$ cat src/rtl/lsu_pkg.sv
// Shared definitions for the load/store unit: access size codes, error codes,
// FSM states and small decode/format helpers used on the request side.
package lsu_pkg;

  // Access size codes as presented on size_i
  localparam logic [2:0] SizeB  = 3'b000;
  localparam logic [2:0] SizeH  = 3'b001;
  localparam logic [2:0] SizeW  = 3'b010;
  localparam logic [2:0] SizeBu = 3'b100;
  localparam logic [2:0] SizeHu = 3'b101;

  typedef enum logic [1:0] {
    ErrNone     = 2'b00,
    ErrMisalign = 2'b01,
    ErrSize     = 2'b10,
    ErrTimeout  = 2'b11
  } lsu_err_e;

  typedef enum logic [1:0] {
    StIdle,
    StAccess,
    StDone
  } lsu_state_e;

  function automatic logic size_legal(input logic [2:0] size);
    return (size == SizeB) || (size == SizeH) || (size == SizeW) ||
           (size == SizeBu) || (size == SizeHu);
  endfunction

  // Only meaningful for legal sizes; size[1:0] is 00 byte, 01 half, 10 word.
  function automatic logic size_misaligned(input logic [2:0] size, input logic [1:0] off);
    logic mis;
    unique case (size[1:0])
      2'b01:   mis = off[0];
      2'b10:   mis = (off != 2'b00);
      default: mis = 1'b0;
    endcase
    return mis;
  endfunction

  function automatic logic [3:0] store_be(input logic [2:0] size, input logic [1:0] off);
    logic [3:0] be;
    unique case (size[1:0])
      2'b00:   be = 4'b0001 << off;
      2'b01:   be = off[1] ? 4'b1100 : 4'b0011;
      default: be = 4'b1111;
    endcase
    return be;
  endfunction

  // Replicate the right-aligned store datum into every lane it could land in.
  function automatic logic [31:0] store_wdata(input logic [2:0] size, input logic [31:0] wd);
    logic [31:0] rep;
    unique case (size[1:0])
      2'b00:   rep = {4{wd[7:0]}};
      2'b01:   rep = {2{wd[15:0]}};
      default: rep = wd;
    endcase
    return rep;
  endfunction

endpackage

$ cat src/rtl/lsu_load_align.sv
// Load-data formatter: picks the addressed byte/halfword lane out of the bus
// read word and sign- or zero-extends it to 32 bits.
//   rdata_i  : raw bus read word
//   offset_i : byte offset within the word (addr[1:0] of the access)
//   size_i   : access size code (B/H/W/BU/HU)
//   data_o   : formatted 32-bit load result
module lsu_load_align
  import lsu_pkg::*;
(
  input  logic [31:0] rdata_i,
  input  logic [1:0]  offset_i,
  input  logic [2:0]  size_i,
  output logic [31:0] data_o
);

  logic [7:0]  byte_sel;
  logic [15:0] half_sel;
  logic        sext;

  // size_i[2] set means the unsigned variants
  assign sext = ~size_i[2];

  always_comb begin
    byte_sel = rdata_i[7:0];
    unique case (offset_i)
      2'd0: byte_sel = rdata_i[7:0];
      2'd1: byte_sel = rdata_i[15:8];
      2'd2: byte_sel = rdata_i[23:16];
      2'd3: byte_sel = rdata_i[31:24];
      default: byte_sel = rdata_i[7:0];
    endcase
  end

  assign half_sel = offset_i[1] ? rdata_i[31:16] : rdata_i[15:0];

  always_comb begin
    data_o = rdata_i;
    unique case (size_i[1:0])
      2'b00:   data_o = {{24{sext & byte_sel[7]}}, byte_sel};
      2'b01:   data_o = {{16{sext & half_sel[15]}}, half_sel};
      default: data_o = rdata_i;
    endcase
  end

endmodule

$ cat src/rtl/load_store_unit.sv
// Memory access stage of the multicycle CPU. Accepts one load/store request
// from the control FSM, runs a single req/ready transaction on the data bus,
// formats load data for the memory data register and reports errors.
//   clk, rst          : clock, synchronous active-high reset
//   start_i .. wdata_i: request (pulse, direction, size code, address, data)
//   mem_*_o           : registered bus request, held while mem_req_o is high
//   mem_rdata_i/ready : bus response
//   load_data_o       : last successful load result
//   busy_o/done_o     : transaction in flight / one-cycle completion pulse
//   err_o/err_code_o  : error flag and code, valid with done_o
module load_store_unit
  import lsu_pkg::*;
#(
  parameter int unsigned TIMEOUT = 255,
  parameter int unsigned CNT_W   = 8
) (
  input  logic        clk,
  input  logic        rst,
  input  logic        start_i,
  input  logic        we_i,
  input  logic [2:0]  size_i,
  input  logic [31:0] addr_i,
  input  logic [31:0] wdata_i,
  output logic        mem_req_o,
  output logic        mem_we_o,
  output logic [31:0] mem_addr_o,
  output logic [3:0]  mem_be_o,
  output logic [31:0] mem_wdata_o,
  input  logic [31:0] mem_rdata_i,
  input  logic        mem_ready_i,
  output logic [31:0] load_data_o,
  output logic        busy_o,
  output logic        done_o,
  output logic        err_o,
  output logic [1:0]  err_code_o
);

  localparam logic [CNT_W-1:0] CntLast = CNT_W'(TIMEOUT - 1);

  lsu_state_e        state_q, state_d;
  lsu_err_e          err_code_q, err_code_d;
  logic [CNT_W-1:0]  cnt_q, cnt_d;
  logic              mem_req_q, mem_req_d;
  logic              mem_we_q, mem_we_d;
  logic [31:0]       mem_addr_q, mem_addr_d;
  logic [3:0]        mem_be_q, mem_be_d;
  logic [31:0]       mem_wdata_q, mem_wdata_d;
  logic [1:0]        off_q, off_d;
  logic [2:0]        size_q, size_d;
  logic [31:0]       load_data_q, load_data_d;
  logic [31:0]       load_fmt;

  // Offset and size are latched with the request so the formatter sees the
  // access's own attributes, not whatever the CPU drives during ACCESS.
  lsu_load_align u_load_align (
    .rdata_i  (mem_rdata_i),
    .offset_i (off_q),
    .size_i   (size_q),
    .data_o   (load_fmt)
  );

  always_comb begin
    state_d     = state_q;
    err_code_d  = err_code_q;
    cnt_d       = cnt_q;
    mem_req_d   = mem_req_q;
    mem_we_d    = mem_we_q;
    mem_addr_d  = mem_addr_q;
    mem_be_d    = mem_be_q;
    mem_wdata_d = mem_wdata_q;
    off_d       = off_q;
    size_d      = size_q;
    load_data_d = load_data_q;

    unique case (state_q)
      StIdle: begin
        err_code_d = ErrNone;
        if (start_i) begin
          if (!size_legal(size_i)) begin
            err_code_d = ErrSize;
            state_d    = StDone;
          end else if (size_misaligned(size_i, addr_i[1:0])) begin
            err_code_d = ErrMisalign;
            state_d    = StDone;
          end else begin
            mem_req_d   = 1'b1;
            mem_we_d    = we_i;
            mem_addr_d  = {addr_i[31:2], 2'b00};
            mem_be_d    = store_be(size_i, addr_i[1:0]);
            mem_wdata_d = we_i ? store_wdata(size_i, wdata_i) : 32'h0;
            off_d       = addr_i[1:0];
            size_d      = size_i;
            cnt_d       = '0;
            state_d     = StAccess;
          end
        end
      end

      StAccess: begin
        if (mem_ready_i) begin
          if (!mem_we_q) begin
            load_data_d = load_fmt;
          end
          mem_req_d  = 1'b0;
          err_code_d = ErrNone;
          state_d    = StDone;
        end else if (cnt_q == CntLast) begin
          mem_req_d  = 1'b0;
          err_code_d = ErrTimeout;
          state_d    = StDone;
        end else begin
          cnt_d = cnt_q + 1'b1;
        end
      end

      StDone: begin
        err_code_d = ErrNone;
        state_d    = StIdle;
      end

      default: begin
        err_code_d = ErrNone;
        mem_req_d  = 1'b0;
        state_d    = StIdle;
      end
    endcase
  end

  always_ff @(posedge clk) begin
    if (rst) begin
      state_q     <= StIdle;
      err_code_q  <= ErrNone;
      cnt_q       <= '0;
      mem_req_q   <= 1'b0;
      mem_we_q    <= 1'b0;
      mem_addr_q  <= 32'h0;
      mem_be_q    <= 4'h0;
      mem_wdata_q <= 32'h0;
      off_q       <= 2'b00;
      size_q      <= 3'b000;
      load_data_q <= 32'h0;
    end else begin
      state_q     <= state_d;
      err_code_q  <= err_code_d;
      cnt_q       <= cnt_d;
      mem_req_q   <= mem_req_d;
      mem_we_q    <= mem_we_d;
      mem_addr_q  <= mem_addr_d;
      mem_be_q    <= mem_be_d;
      mem_wdata_q <= mem_wdata_d;
      off_q       <= off_d;
      size_q      <= size_d;
      load_data_q <= load_data_d;
    end
  end

  assign mem_req_o   = mem_req_q;
  assign mem_we_o    = mem_we_q;
  assign mem_addr_o  = mem_addr_q;
  assign mem_be_o    = mem_be_q;
  assign mem_wdata_o = mem_wdata_q;
  assign load_data_o = load_data_q;
  assign busy_o      = (state_q != StIdle);
  assign done_o      = (state_q == StDone);
  // err_code_q is only non-zero in DONE, so it needs no gating on the output
  assign err_o       = done_o && (err_code_q != ErrNone);
  assign err_code_o  = err_code_q;

endmodule
$ cat config.mk
export PLATFORM = ihp-sg13g2
export DESIGN_NAME = load_store_unit
export DESIGN_NICKNAME = d
export VERILOG_FILES = /design/src/rtl/lsu_pkg.sv /design/src/rtl/lsu_load_align.sv /design/src/rtl/load_store_unit.sv
export SDC_FILE = /design/constraint.sdc
export NUM_CORES = 1
export LEC_CHECK = 0
export ABC_CLOCK_PERIOD_IN_PS = 1600
export BUFFER_PORTS_ARGS = -buffer_cell sg13g2_buf_2
export CAP_MARGIN = 10
export CORE_ASPECT_RATIO = 0.9
export CORE_UTILIZATION = 53
export DETAILED_ROUTE_END_ITERATION = 6
export GPL_TIMING_DRIVEN = 0
export PLACE_DENSITY = 0.83
export SYNTH_ARGS = -nofsm -noshare
export SYNTH_HDL_FRONTEND = slang
export SYNTH_HIERARCHICAL = 1
export SYNTH_SLANG_ARGS = --single-unit
$ cat constraint.sdc
create_clock -name clk -period 1.6 [get_ports clk]
set_clock_uncertainty 0.2 [all_clocks]
set_input_delay 0.16 -clock clk [delete_from_list [all_inputs] [get_ports clk]]
set_output_delay 0.16 -clock clk [all_outputs]
set_load 0.02 [all_outputs]
==> impl_summary.log, run 1 <==
[metrics] total setup violations reported at the end of the flow: 0
[metrics] clock share of power: 44.9%
[metrics] cell type group with the largest total delay on the critical path: buffers and inverters
[metrics] worst min-delay path category: primary input to flip-flop
[metrics] diode insertion count for antenna repair: 0
[metrics] FF-to-FF End: load_data_o[3]$_SDFFE_PP0P_
[metrics] DRC violation count after routing: 0
[metrics] switching power share of the total: 20.1%
[metrics] height of the chip: 172 um
[metrics] total power divided by cell area: 534 nW/um^2
[metrics] slack of the worst reg-to-reg path: 0.04 ns
[metrics] CP max-delay cell: dlygate4sd3_1
[metrics] final critical path time including I/O delays and setup: 1.57 ns
[metrics] clock root buffer: buf_8
[metrics] share of post-route cells with drive strength above 1: 23.9%
[metrics] Ys Warns: 4
[metrics] TNS Setup: 0 ns
[metrics] Final Total Pwr: 9480 uW
[metrics] count of routing violations after the opening detailed-route iteration: 675
[metrics] Horiz. Die Dim: 187 um
[metrics] post-synthesis sequential area ratio: 51.7%
[metrics] cell depth of the worst hold path: 5
[metrics] largest buffer count on any clock path: 3
[metrics] I/O pin cnt: 211
[metrics] number of pins with negative max-slew slack in the final report: 0
[metrics] via count of the first global-routing pass: 7423
[metrics] Max IR drop VDD: 11200 uV
[metrics] end of the worst hold path: mem_wdata_o[26]$_SDFFE_PP0P_
[metrics] cell leakage power: 0.332 uW
[metrics] detail-routed net length per standard cell: 30.9 um
[metrics] TritonCTS clock tree: built
[metrics] Crit Path Category: primary input to flip-flop
[metrics] aggregate routed wire length: 39900 um
[metrics] Sequential Power Share: 43.9%
[metrics] Hold Path Origin: size_i[1]
[metrics] achievable clock frequency: 0.639 GHz
[metrics] CTS buffer count: 49
[metrics] post-synthesis cell type count: 32
[metrics] sequence of cells on the critical path: buf_2 > buf_1 > buf_1 > buf_1 > buf_1 > a21oi_1 > dlygate4sd3_1 > o21ai_1
[metrics] die area: 32300 sq um
[metrics] share of power burned in combinational logic: 11.1%
[metrics] outcome: finished with violations
[metrics] sink count of the clock tree: 117
[metrics] Internal Pwr Total: 7570 uW
[metrics] startpoint class of the critical path: primary input
[metrics] worst path bufs/invs: 6
[metrics] stage delay of the slowest cell on the critical path: 0.40 ns
[metrics] n_taps: 0
[metrics] number of vias per cell after detailed routing: 6.16
[metrics] H-tree level count: 5
[metrics] number of port buffers: 203
[metrics] max-cap violations: 0
[metrics] clock-pin slew of the registers on the worst-case setup and hold paths: 0.03 ns
[metrics] Hold WS: 0.0280 ns
[metrics] endpoints failing hold: 0
[metrics] Worst R2R Path Depth: 9
[metrics] vias: 7946
[metrics] final estimated routing congestion in global placement: 0.595
[metrics] maximum number of pins on one net before global-route repair: 17
[metrics] final cycle utilization of the critical path: 97.9%
[metrics] flops & latches, synth: 117
[metrics] Most Frequent Cell on Critical Path: buf_1
[metrics] cell type contributing the most total cell area after synthesis: dfrbpq_1
[metrics] dominant synthesized flop cell: dfrbpq_1
[metrics] Worst Path Max Fanout: 8
[metrics] first-pass GRT wire length: 57100 um
[metrics] number of antenna violations at the first check in global routing: 0
[metrics] Synth top area share: 51.7%
[metrics] clock network latency to the later pin of the worst-skew pair: 0.37 ns
[metrics] data required time of the critical path: 1.61 ns
[metrics] Detail Placement HPWL: 22900 um
[metrics] slew at the pin closest to its max-slew limit: 0.380 ns
[metrics] cell types occupying the most area after synthesis: dfrbpq_1 (52%), nand2_1 (15%), a21oi_1 (9.3%), o21ai_1 (5.2%), buf_1 (2.4%)
[metrics] site row count: 35
[metrics] net count reported at finish: 1385
[metrics] failing checks: max-fanout violations
[metrics] post-synthesis average cell area: 15.0 sq um
[metrics] Overflow after GRT: 0
[metrics] total global routing track utilization: 15.9%
[metrics] Post-Synthesis Cells: 738
[metrics] Detailed Routing Iterations Pass 1: 5
[metrics] arrival time of data at the critical path endpoint: 1.58 ns
[metrics] start of the worst register-to-register path: off_q[1]$_SDFFE_PP0P_
[metrics] effective utilization at floorplan: 55.1%
[metrics] Final ANT Viol Nets: 0
[metrics] post-synthesis cell area: 11100 sq um
[metrics] kind of end point of the critical path: flip-flop
[metrics] synth-to-layout area growth: 60.1%
[metrics] net switching power of the design: 1900 uW
[metrics] pins over their fanout limit: 1
[metrics] area of the core region: 20100 sq um
[metrics] Relative slew margins: 84.9%
## sequential cells by signal (all words and copies together) (netlist names)
| signal | flops |
|---|---|
| mem_wdata_o | 32 |
| mem_we_o | 1 |
| cnt_q | 8 |
| off_q | 2 |
| mem_req_o | 1 |
| mem_addr_o | 30 |
| load_data_o | 32 |
| size_q | 3 |
| state_q | 2 |
| err_code_o | 2 |
| mem_be_o | 4 |
## routing by layer
metal | GRT usage, % | part of all wire, % | vias to the layer above | routed length [um]
Metal1 | - | - | 3522 | -
Metal2 | 43.3 | 49 | 3759 | 19700
Metal3 | 21.3 | 39 | 665 | 15500
Metal4 | 2.41 | 12 | 0 | 4720
Metal5 | 0 | 0 | - | 0
## power by group through the flow
stage | Sequential [uW] | Combinational (uW) | Clock, uW
after CTS | 4150 | 958 | 4170
final | 4160 | 1060 | 4260
after global routing | 4170 | 1130 | 4400
after detailed placement | 4180 | 763 | 0
after floorplan | 4230 | 392 | 0
after global placement | 4180 | 719 | 0
## final cells by class
type / instances / area (sq um)
Sequential cell: 117 / 5740
Multi-Input combinational cell: 538 / 4670
Timing Repair Buffer: 377 / 4220
Fill cell: 607 / 2390
Clock buffer: 49 / 1500
Tie cell: 119 / 864
Buffer: 58 / 572
Inverter: 21 / 114
Clock inverter: 11 / 59.9
## placed cells by master, fill, tap and decap left out, types with 16 or more instances in the layout
cell           Yosys  routed
nand2_1          230     230
a21o_1            16      16
dlygate4sd3_1      0     111
tiehi              1     117
dfrbpq_1         117     115
a21oi_1          113     111
buf_16             0      17
o21ai_1           64      64
buf_8              7      42
buf_1             37      81
inv_1             21      32
a22oi_1           17      17
nor2b_1           25      25
buf_2             14     229
nor2_1            20      19
## Yosys cell counts, drive strengths merged (3+ instances only)
master  number
nor3        13
nand2      231
a21o        16
buf         60
nand3        4
nor2b       27
o21ai       64
or3          4
dfrbpq     117
nand2b      11
inv         21
a21oi      113
nor4         5
nor2        20
a22oi       17
nand3b       3
## worst reg2reg max path: cells and delay by family, from the launching register on
family	cells	stage delay [ns]
simple gates	4	0.50
buf+inv	3	0.31
flops	1	0.22
compound gates	2	0.21
## what timing repair did
action | in CTS | in global routing
hold buffers | 111 | 0
endpoints found under the hold margin | 106 | 0
endpoints found under the setup margin | 50 | 83
gates resized for setup | 10 | 22
setup buffers | 7 | 10
pin swaps | 2 | 8
## worst max path at each step
stage / from / end / cells after the start / slack [ns]
3_5_place_dp: addr_i[0] / mem_addr_o[16]$_SDFFE_PP0P_ / 11 / -0.22
3_3_place_gp: size_i[2] / mem_wdata_o[12]$_SDFFE_PP0P_ / 10 / 0.05
5_1_grt: size_q[0]$_SDFFE_PP0P_ / load_data_o[5]$_SDFFE_PP0P_ / 10 / -0.03
2_1_floorplan: size_i[0] / mem_wdata_o[16]$_SDFFE_PP0P_ / 10 / 0.22
6_report: size_i[1] / mem_wdata_o[31]$_SDFFE_PP0P_ / 8 / 0.03
4_1_cts: state_q[0]$_SDFFE_PP0P_ / mem_addr_o[15]$_SDFFE_PP0P_ / 11 / 0.002
## through the flow
| step | cells | utilization (%) | worst slack (ns) | cell area [sq um] |
|---|---|---|---|---|
| 2_1_floorplan | 855 | - | 0.218 | 11900 |
| 3_3_place_gp | 1058 | 68.4 | 0.0511 | 13800 |
| 3_5_place_dp | 1104 | 70.1 | -0.216 | 14100 |
| 4_1_cts | 1281 | 87.3 | 0.00181 | 17600 |
| 5_1_grt | 1290 | 88.1 | -0.0308 | 17700 |
| 6_report | 1290 | 88.1 | 0.0341 | 17700 |
## cells by family after synthesis
group | share of synthesized area [%]
simple gates | 23.2
buf+inv | 6.35
other cells | 0.131
flops | 51.7
mux | 0.164
compound gates | 18.1
xor+xnor | 0.262
No activity file was read; power rests on OpenSTA's default activity.
==> run 2, diff against run 1 <==
Settings changed: BUFFER_PORTS_ARGS -buffer_cell sg13g2_buf_2 to unset, CORE_UTILIZATION 53 to 62, DONT_BUFFER_PORTS set to 1, PLACE_DENSITY 0.83 to 0.81.
==> impl_summary.log, run 2 (synthesized netlist as in run 1, its figures left out) <==
[metrics] total power divided by cell area: 586 nW/um^2 (+9.7%)
[metrics] number of vias per cell after detailed routing: 6.78 (+10%)
[metrics] worst min-delay path category: primary input to flip-flop
[metrics] n_taps: 0 (unchanged)
[metrics] via count of the first global-routing pass: 6703 (-9.7%)
[metrics] I/O pin cnt: 211 (unchanged)
[metrics] total global routing track utilization: 16.2% (+0.32 points)
[metrics] slew at the pin closest to its max-slew limit: 0.337 ns (-0.0425 ns)
[metrics] Final ANT Viol Nets: 0 (unchanged)
[metrics] CTS buffer count: 49 (unchanged)
[metrics] Metal3 Wirelength: 13800 um (-11%)
[metrics] design area: 15900 sq um (-10%)
[metrics] Sequential Power Share: 45.4% (+1.5 points)
[metrics] achievable clock frequency: 0.612 GHz (-4.1%)
[metrics] max layer used: Metal5
[metrics] detail-routed net length per standard cell: 34.3 um (+11%)
[metrics] final critical path time including I/O delays and setup: 1.63 ns (+0.0671 ns)
[metrics] clock share of power: 45.5% (+0.6 points)
[metrics] final estimated routing congestion in global placement: 0.541 (-9.1%)
[metrics] Internal Pwr Total: 7470 uW (-1.4%)
[metrics] site row count: 33 (-5.7%)
[metrics] Metal2 WL: 17500 um (-11%)
[metrics] Detailed Routing Iterations Pass 1: 5 (unchanged)
[metrics] CP max-delay cell: dlygate4sd3_1
[metrics] diode insertion count for antenna repair: 0 (unchanged)
[metrics] final cycle utilization of the critical path: 102% (+4.2 points)
[metrics] Worst Path Max Fanout: 8 (unchanged)
[metrics] count of routing violations after the opening detailed-route iteration: 829 (+23%)
[metrics] H-tree level count: 5 (unchanged)
[metrics] first-pass GRT wire length: 51700 um (-9.5%)
[metrics] clock-pin slew of the registers on the worst-case setup and hold paths: 0.03 ns (about the same)
[metrics] highest-count cells in the layout ignoring fill and taps: nand2_1 (230), tiehi (117), dfrbpq_1 (114), a21oi_1 (111), dlygate4sd3_1 (110)
[metrics] Detail Placement HPWL: 21900 um (-4.5%)
[metrics] cell depth of the worst hold path: 5 (unchanged)
[metrics] max-cap violations: 0 (unchanged)
[metrics] aggregate routed wire length: 37100 um (-6.9%)
[metrics] DRC violation count after routing: 0 (unchanged)
[metrics] area of the core region: 17500 sq um (-13%)
[metrics] kind of end point of the critical path: flip-flop
[metrics] share of post-route cells with drive strength above 1: 10.2% (-14 points)
[metrics] switching power share of the total: 19.8% (-0.26 points)
[metrics] worst slack at placement: -0.296 ns (-0.0798 ns)
[metrics] die area: 28500 sq um (-12%)
[metrics] Most Frequent Cell on Critical Path: buf_1
[metrics] total placed instance area: 12300 sq um (-13%)
[metrics] Worst R2R Path Depth: 10 (+1)
[metrics] sequence of cells on the critical path: buf_2 > buf_1 > buf_1 > buf_1 > buf_1 > a21oi_1 > a21oi_1 > dlygate4sd3_1 > o21ai_1
[metrics] final instance count without filler cells: 1083 (-16%)
[metrics] final worst setup slack: -0.0330 ns (-0.0671 ns)
[metrics] failing checks: max-fanout violations, negative setup slack
[metrics] net count reported at finish: 1178 (-15%)
[metrics] Max IR drop VDD: 6000 uV (-46%)
[metrics] outcome: finished with violations
[metrics] pins over their fanout limit: 1 (unchanged)
[metrics] most frequent standard cell in the layout excluding fill and tap cells: nand2_1
[metrics] share of power burned in combinational logic: 9.1% (-2.0 points)
[metrics] Overflow after GRT: 0 (unchanged)
[metrics] Post-Route Utilization: 90.6% (+2.5 points)
[metrics] number of antenna violations at the first check in global routing: 0 (unchanged)
[metrics] number of port buffers: 0 (-100%)
[metrics] arrival time of data at the critical path endpoint: 1.63 ns (+0.05 ns)
[metrics] endpoints failing hold: 0 (unchanged)
[metrics] number of pins with negative max-slew slack in the final report: 0 (unchanged)
[metrics] total setup violations reported at the end of the flow: 2 (+2)
[metrics] Horiz. Die Dim: 176 um (-6.1%)
[metrics] setup repair after global routing missed its margin: yes
[metrics] Final Total Pwr: 9320 uW (-1.7%)
[metrics] height of the chip: 162 um (-6.0%)
[metrics] startpoint class of the critical path: primary input
[metrics] clock network latency to the later pin of the worst-skew pair: 0.36 ns (about the same)
[metrics] cell leakage power: 0.267 uW (-20%)
[metrics] maximum number of pins on one net before global-route repair: 17 (unchanged)
[metrics] clock root buffer: buf_8
[metrics] routed wl Metal4: 5590 um (+18%)
[metrics] Relative slew margins: 86.5% (+1.7 points)
[metrics] effective utilization at floorplan: 63.2% (+8.1 points)
[metrics] sink count of the clock tree: 117 (unchanged)
[metrics] Crit Path Category: primary input to flip-flop
[metrics] synth-to-layout area growth: 43.4%
[metrics] vias: 7346 (-7.6%)
[metrics] stage delay of the slowest cell on the critical path: 0.39 ns (about the same)
[metrics] net switching power of the design: 1850 uW (-2.9%)
[metrics] TritonCTS clock tree: built
[metrics] largest buffer count on any clock path: 3 (unchanged)
[metrics] post-placement cell count: 901 (-18%)
[metrics] data required time of the critical path: 1.59 ns (-0.02 ns)
run 2: changes by cell type in the layout (fill, tap and decap cells not counted):
cell,before,now
dfrbpq_1,115,114
nor3_1,11,10
buf_1,81,75
nor3_2,2,3
dfrbpq_2,2,3
buf_4,4,7
buf_2,229,26
dlygate4sd3_1,111,110
run 2: stage by stage:
step / TNS (ns) / hold WS, ns
finish: -0.0392 / 0.0274
CTS: -0.0113 / -0.150
detailed placement: -10.64 / 0.0706
floorplan: 0 / 0.0658
global placement: 0 / 0.0680
global route: -0.337 / 0.00455
run 2: repair_timing:
item	CTS	global route
pin swaps	4	12
gates resized for setup	13	25
hold buffers	109	1
endpoints found under the setup margin	53	94
setup buffers	4	10
hold endpoints to repair	110	1
run 2: final cells by class:
class                   count  area [sq um]
plain buffers              59           595
clock buffers              49          1500
fillers                   468          1650
tie cells                 119           864
repair buffers            169          2340
inverters                  21           114
multi-input cells         538          4670
flip-flops and latches    117          5740
clock inverters            11          59.9
run 2: routing by layer:
| layer | GRT usage (%) | vias up |
|---|---|---|
| Metal1 | - | 3109 |
| Metal2 | 43.3 | 3469 |
| Metal3 | 21.0 | 741 |
| Metal4 | 3.40 | 27 |
| Metal5 | 0.236 | - |
run 2: critical path: cells and delay by family:
family	cells	cell delay [ns]
buffers and inverters	6	1.08
AOI/OAI and AO/OA	3	0.37
run 2: worst paths after layout:
kind / endpoint / slack [ns] / startpoint
max: mem_wdata_o[31]$_SDFFE_PP0P_ / -0.03 / size_i[1]
min: load_data_o[10]$_SDFFE_PP0P_ / 0.03 / mem_rdata_i[26]
max reg2reg: mem_wdata_o[31]$_SDFFE_PP0P_ / -0.03 / state_q[0]$_SDFFE_PP0P_
min reg2reg: state_q[1]$_SDFFE_PP0P_ / 0.11 / state_q[1]$_SDFFE_PP0P_
run 2: power by group through the flow:
stage	registers (uW)	logic, uW	clock network (uW)
2_1_floorplan	4230	392	0
3_3_place_gp	4250	475	0
3_5_place_dp	4260	528	0
4_1_cts	4230	735	4150
5_1_grt	4240	901	4370
6_report	4230	849	4240
==> run 3, diff against run 2 <==
Settings changed: ABC_CLOCK_PERIOD_IN_PS 1600 to 1390, CORE_UTILIZATION 62 to 56, PLACE_DENSITY 0.81 to 0.78.
Clock period 1.6 ns to 1.39 ns, I/O delays scaled along.
==> impl_summary.log, run 3 (synthesized netlist as in run 1, its figures left out) <==
[metrics] outcome: finished with violations
[metrics] failing checks: max-fanout violations, negative setup slack
[metrics] CP max-delay cell: nor4_2
[metrics] startpoint class of the critical path: flip-flop
[metrics] slew at the pin closest to its max-slew limit: 0.336 ns (-0.00138 ns)
[metrics] worst min-delay path category: primary input to flip-flop
[metrics] achievable clock frequency: 0.665 GHz
[metrics] Crit. Startpoint: state_q[0]$_SDFFE_PP0P_
[metrics] total setup violations reported at the end of the flow: 70 (+68)
[metrics] slack of the worst reg-to-reg path: -0.11 ns (-0.08 ns)
[metrics] final worst setup slack: -0.114 ns (-0.0808 ns)
[metrics] vias: 7226 (-1.6%)
[metrics] cell depth of the worst hold path: 6 (+1)
[metrics] effective utilization at floorplan: 58.3% (-4.8 points)
[metrics] Worst R2R Path Depth: 7 (-3)
[metrics] final instance count without filler cells: 1117 (+3.1%)
[metrics] first-pass GRT wire length: 49400 um (-4.5%)
[metrics] number of vias per cell after detailed routing: 6.47 (-4.6%)
[metrics] data required time of the critical path: 1.43 ns (-0.16 ns)
[metrics] post-placement cell count: 901 (unchanged)
[metrics] pins over their fanout limit: 1 (unchanged)
[metrics] H-tree level count: 5 (unchanged)
[metrics] CTS buffer count: 49 (unchanged)
[metrics] final estimated routing congestion in global placement: 0.534 (-1.2%)
[metrics] clock root buffer: buf_8
[metrics] Overflow after GRT: 0 (unchanged)
[metrics] site row count: 34 (+3.0%)
[metrics] Hold Path Origin: size_i[0]
[metrics] I/O pin cnt: 211 (unchanged)
[metrics] number of port buffers: 0 (unchanged)
[metrics] kind of end point of the critical path: flip-flop
[metrics] n_taps: 0 (unchanged)
[metrics] die area: 30900 sq um (+8.4%)
[metrics] endpoints failing hold: 0 (unchanged)
[metrics] aggregate routed wire length: 37800 um (+1.6%)
[metrics] routed wl Metal4: 4730 um (-15%)
[metrics] TritonCTS clock tree: built
[metrics] highest-count cells in the layout ignoring fill and taps: nand2_1 (209), tiehi (117), dfrbpq_1 (111), dlygate4sd3_1 (110), a21oi_1 (83)
[metrics] arrival time of data at the critical path endpoint: 1.54 ns (-0.09 ns)
[metrics] net count reported at finish: 1212 (+2.9%)
[metrics] worst path bufs/invs: 2 (-4)
[metrics] Max IR drop VDD: 8910 uV (+49%)
[metrics] sink count of the clock tree: 117 (unchanged)
[metrics] final cycle utilization of the critical path: 108%
[metrics] Metal2 WL: 18600 um (+6.1%)
[metrics] sequence of cells on the critical path: buf_1 > nand2b_1 > a21o_1 > buf_8 > nor4_2 > xnor2_1 > nor2_1
[metrics] TNS Setup: -2.63 ns (-2.59 ns)
[metrics] Detail Placement HPWL: 22300 um (+1.8%)
[metrics] stage delay of the slowest cell on the critical path: 0.22 ns (-0.17 ns)
[metrics] number of antenna violations at the first check in global routing: 0 (unchanged)
[metrics] total power divided by cell area: 639 nW/um^2 (+9.0%)
[metrics] area of the core region: 19000 sq um (+8.3%)
[metrics] maximum number of pins on one net before global-route repair: 17 (unchanged)
[metrics] max-cap violations: 0 (unchanged)
[metrics] Hold WS: 0.0362 ns (+0.00878 ns)
[metrics] height of the chip: 168 um (+4.1%)
[metrics] final critical path time including I/O delays and setup: 1.50 ns
[metrics] diode insertion count for antenna repair: 0 (unchanged)
[metrics] most frequent standard cell in the layout excluding fill and tap cells: nand2_1
[metrics] area of combinational cells with multiple inputs: 4960 sq um (+6.1%)
[metrics] FF+latch area: 5740 sq um (about the same)
[metrics] number of pins with negative max-slew slack in the final report: 0 (unchanged)
[metrics] cell type group with the largest total delay on the critical path: simple AND/OR/NAND/NOR gates
[metrics] Relative slew margins: 86.6% (about the same)
[metrics] clock-pin slew of the registers on the worst-case setup and hold paths: 0.03 ns (about the same)
[metrics] total global routing track utilization: 14.3% (-2.0 points)
[metrics] worst slack at placement: -0.474 ns (-0.178 ns)
[metrics] cell leakage power: 0.309 uW (+16%)
[metrics] DRC violation count after routing: 0 (unchanged)
[metrics] setup repair after global routing missed its margin: yes
[metrics] Detailed Routing Iterations Pass 1: 5 (unchanged)
[metrics] synth-to-layout area growth: 54.0%
[metrics] number of filler cells placed in the layout: 514 (+9.8%)
[metrics] detail-routed net length per standard cell: 33.8 um (-1.5%)
[metrics] count of routing violations after the opening detailed-route iteration: 609 (-27%)
[metrics] largest buffer count on any clock path: 3 (unchanged)
[metrics] FF-to-FF End: cnt_q[6]$_SDFFE_PP0P_
[metrics] Metal3 Wirelength: 14400 um (+4.4%)
[metrics] clock network latency to the later pin of the worst-skew pair: 0.37 ns (about the same)
[metrics] share of post-route cells with drive strength above 1: 18.4% (+8.3 points)
[metrics] Post-Route Utilization: 89.8% (-0.77 points)
[metrics] Horiz. Die Dim: 183 um (+4.2%)
[metrics] Final ANT Viol Nets: 0 (unchanged)
[metrics] Crit Path Category: flip-flop to flip-flop
[metrics] end of the worst hold path: mem_be_o[2]$_SDFFE_PP0P_
[metrics] via count of the first global-routing pass: 6476 (-3.4%)
[metrics] Worst Path Max Fanout: 6 (-2)
[metrics] start of the worst register-to-register path: state_q[0]$_SDFFE_PP0P_
-- run 3: cell count changes in the layout (fill, tap and decap cells not counted), sizes merged --
cell	before	now
dlygate4sd2	0	1
buf	167	200
-- run 3: how the worst max path moves through the flow --
stage / depth (start not counted) / to / slack (ns)
finish: 7 / cnt_q[6]$_SDFFE_PP0P_ / -0.11
global route: 7 / cnt_q[6]$_SDFFE_PP0P_ / -0.17
CTS: 9 / mem_wdata_o[13]$_SDFFE_PP0P_ / -0.06
detailed placement: 11 / mem_addr_o[14]$_SDFFE_PP0P_ / -0.47
global placement: 7 / mem_wdata_o[14]$_SDFFE_PP0P_ / -0.07
floorplan: 10 / mem_wdata_o[16]$_SDFFE_PP0P_ / 0.03
-- run 3: what timing repair did --
item,4_1_cts,5_1_grt
hold buffers,109,3
endpoints found under the setup margin,110,109
pin swaps,35,54
gates resized for setup,61,130
hold endpoints to repair,112,31
setup buffers,22,33
-- run 3: through the flow --
stage          power [uW]  cell area (sq um)
2_1_floorplan        5320              11900
3_3_place_gp         5450              11900
3_5_place_dp         5510              12300
4_1_cts             10600              16100
5_1_grt             11200              17100
6_report            10900              17100
-- run 3: where the power goes --
part	switching [uW]	internal [uW]
combinational	586	575
sequential	140	4740
clock	1440	3430
total	2170	8740
-- run 3: layout make-up --
cell class / count / share of cell area [%]
Buffer: 52 / 3.54
Inverter: 21 / 0.681
Tie cell: 119 / 5.06
Multi-Input combinational cell: 538 / 29.1
Clock buffer: 49 / 8.82
Clock inverter: 11 / 0.351
Sequential cell: 117 / 33.7
Timing Repair Buffer: 210 / 18.8
-- run 3: layer usage --
metal | up-vias | part of all wire (%) | global-route usage [%]
Metal1 | 3179 | - | -
Metal2 | 3420 | 49 | 38.2
Metal3 | 623 | 38 | 19.8
Metal4 | 4 | 13 | 1.35
Metal5 | - | 0.13 | 0
-- run 3: worst min-delay path, stage by stage --
cell and delay [ns]:
buf_8 0.07, inv_1 0.08, nand2_1 0.06, a21oi_1 0.09
and2_1 0.10, nor3_1 0.03
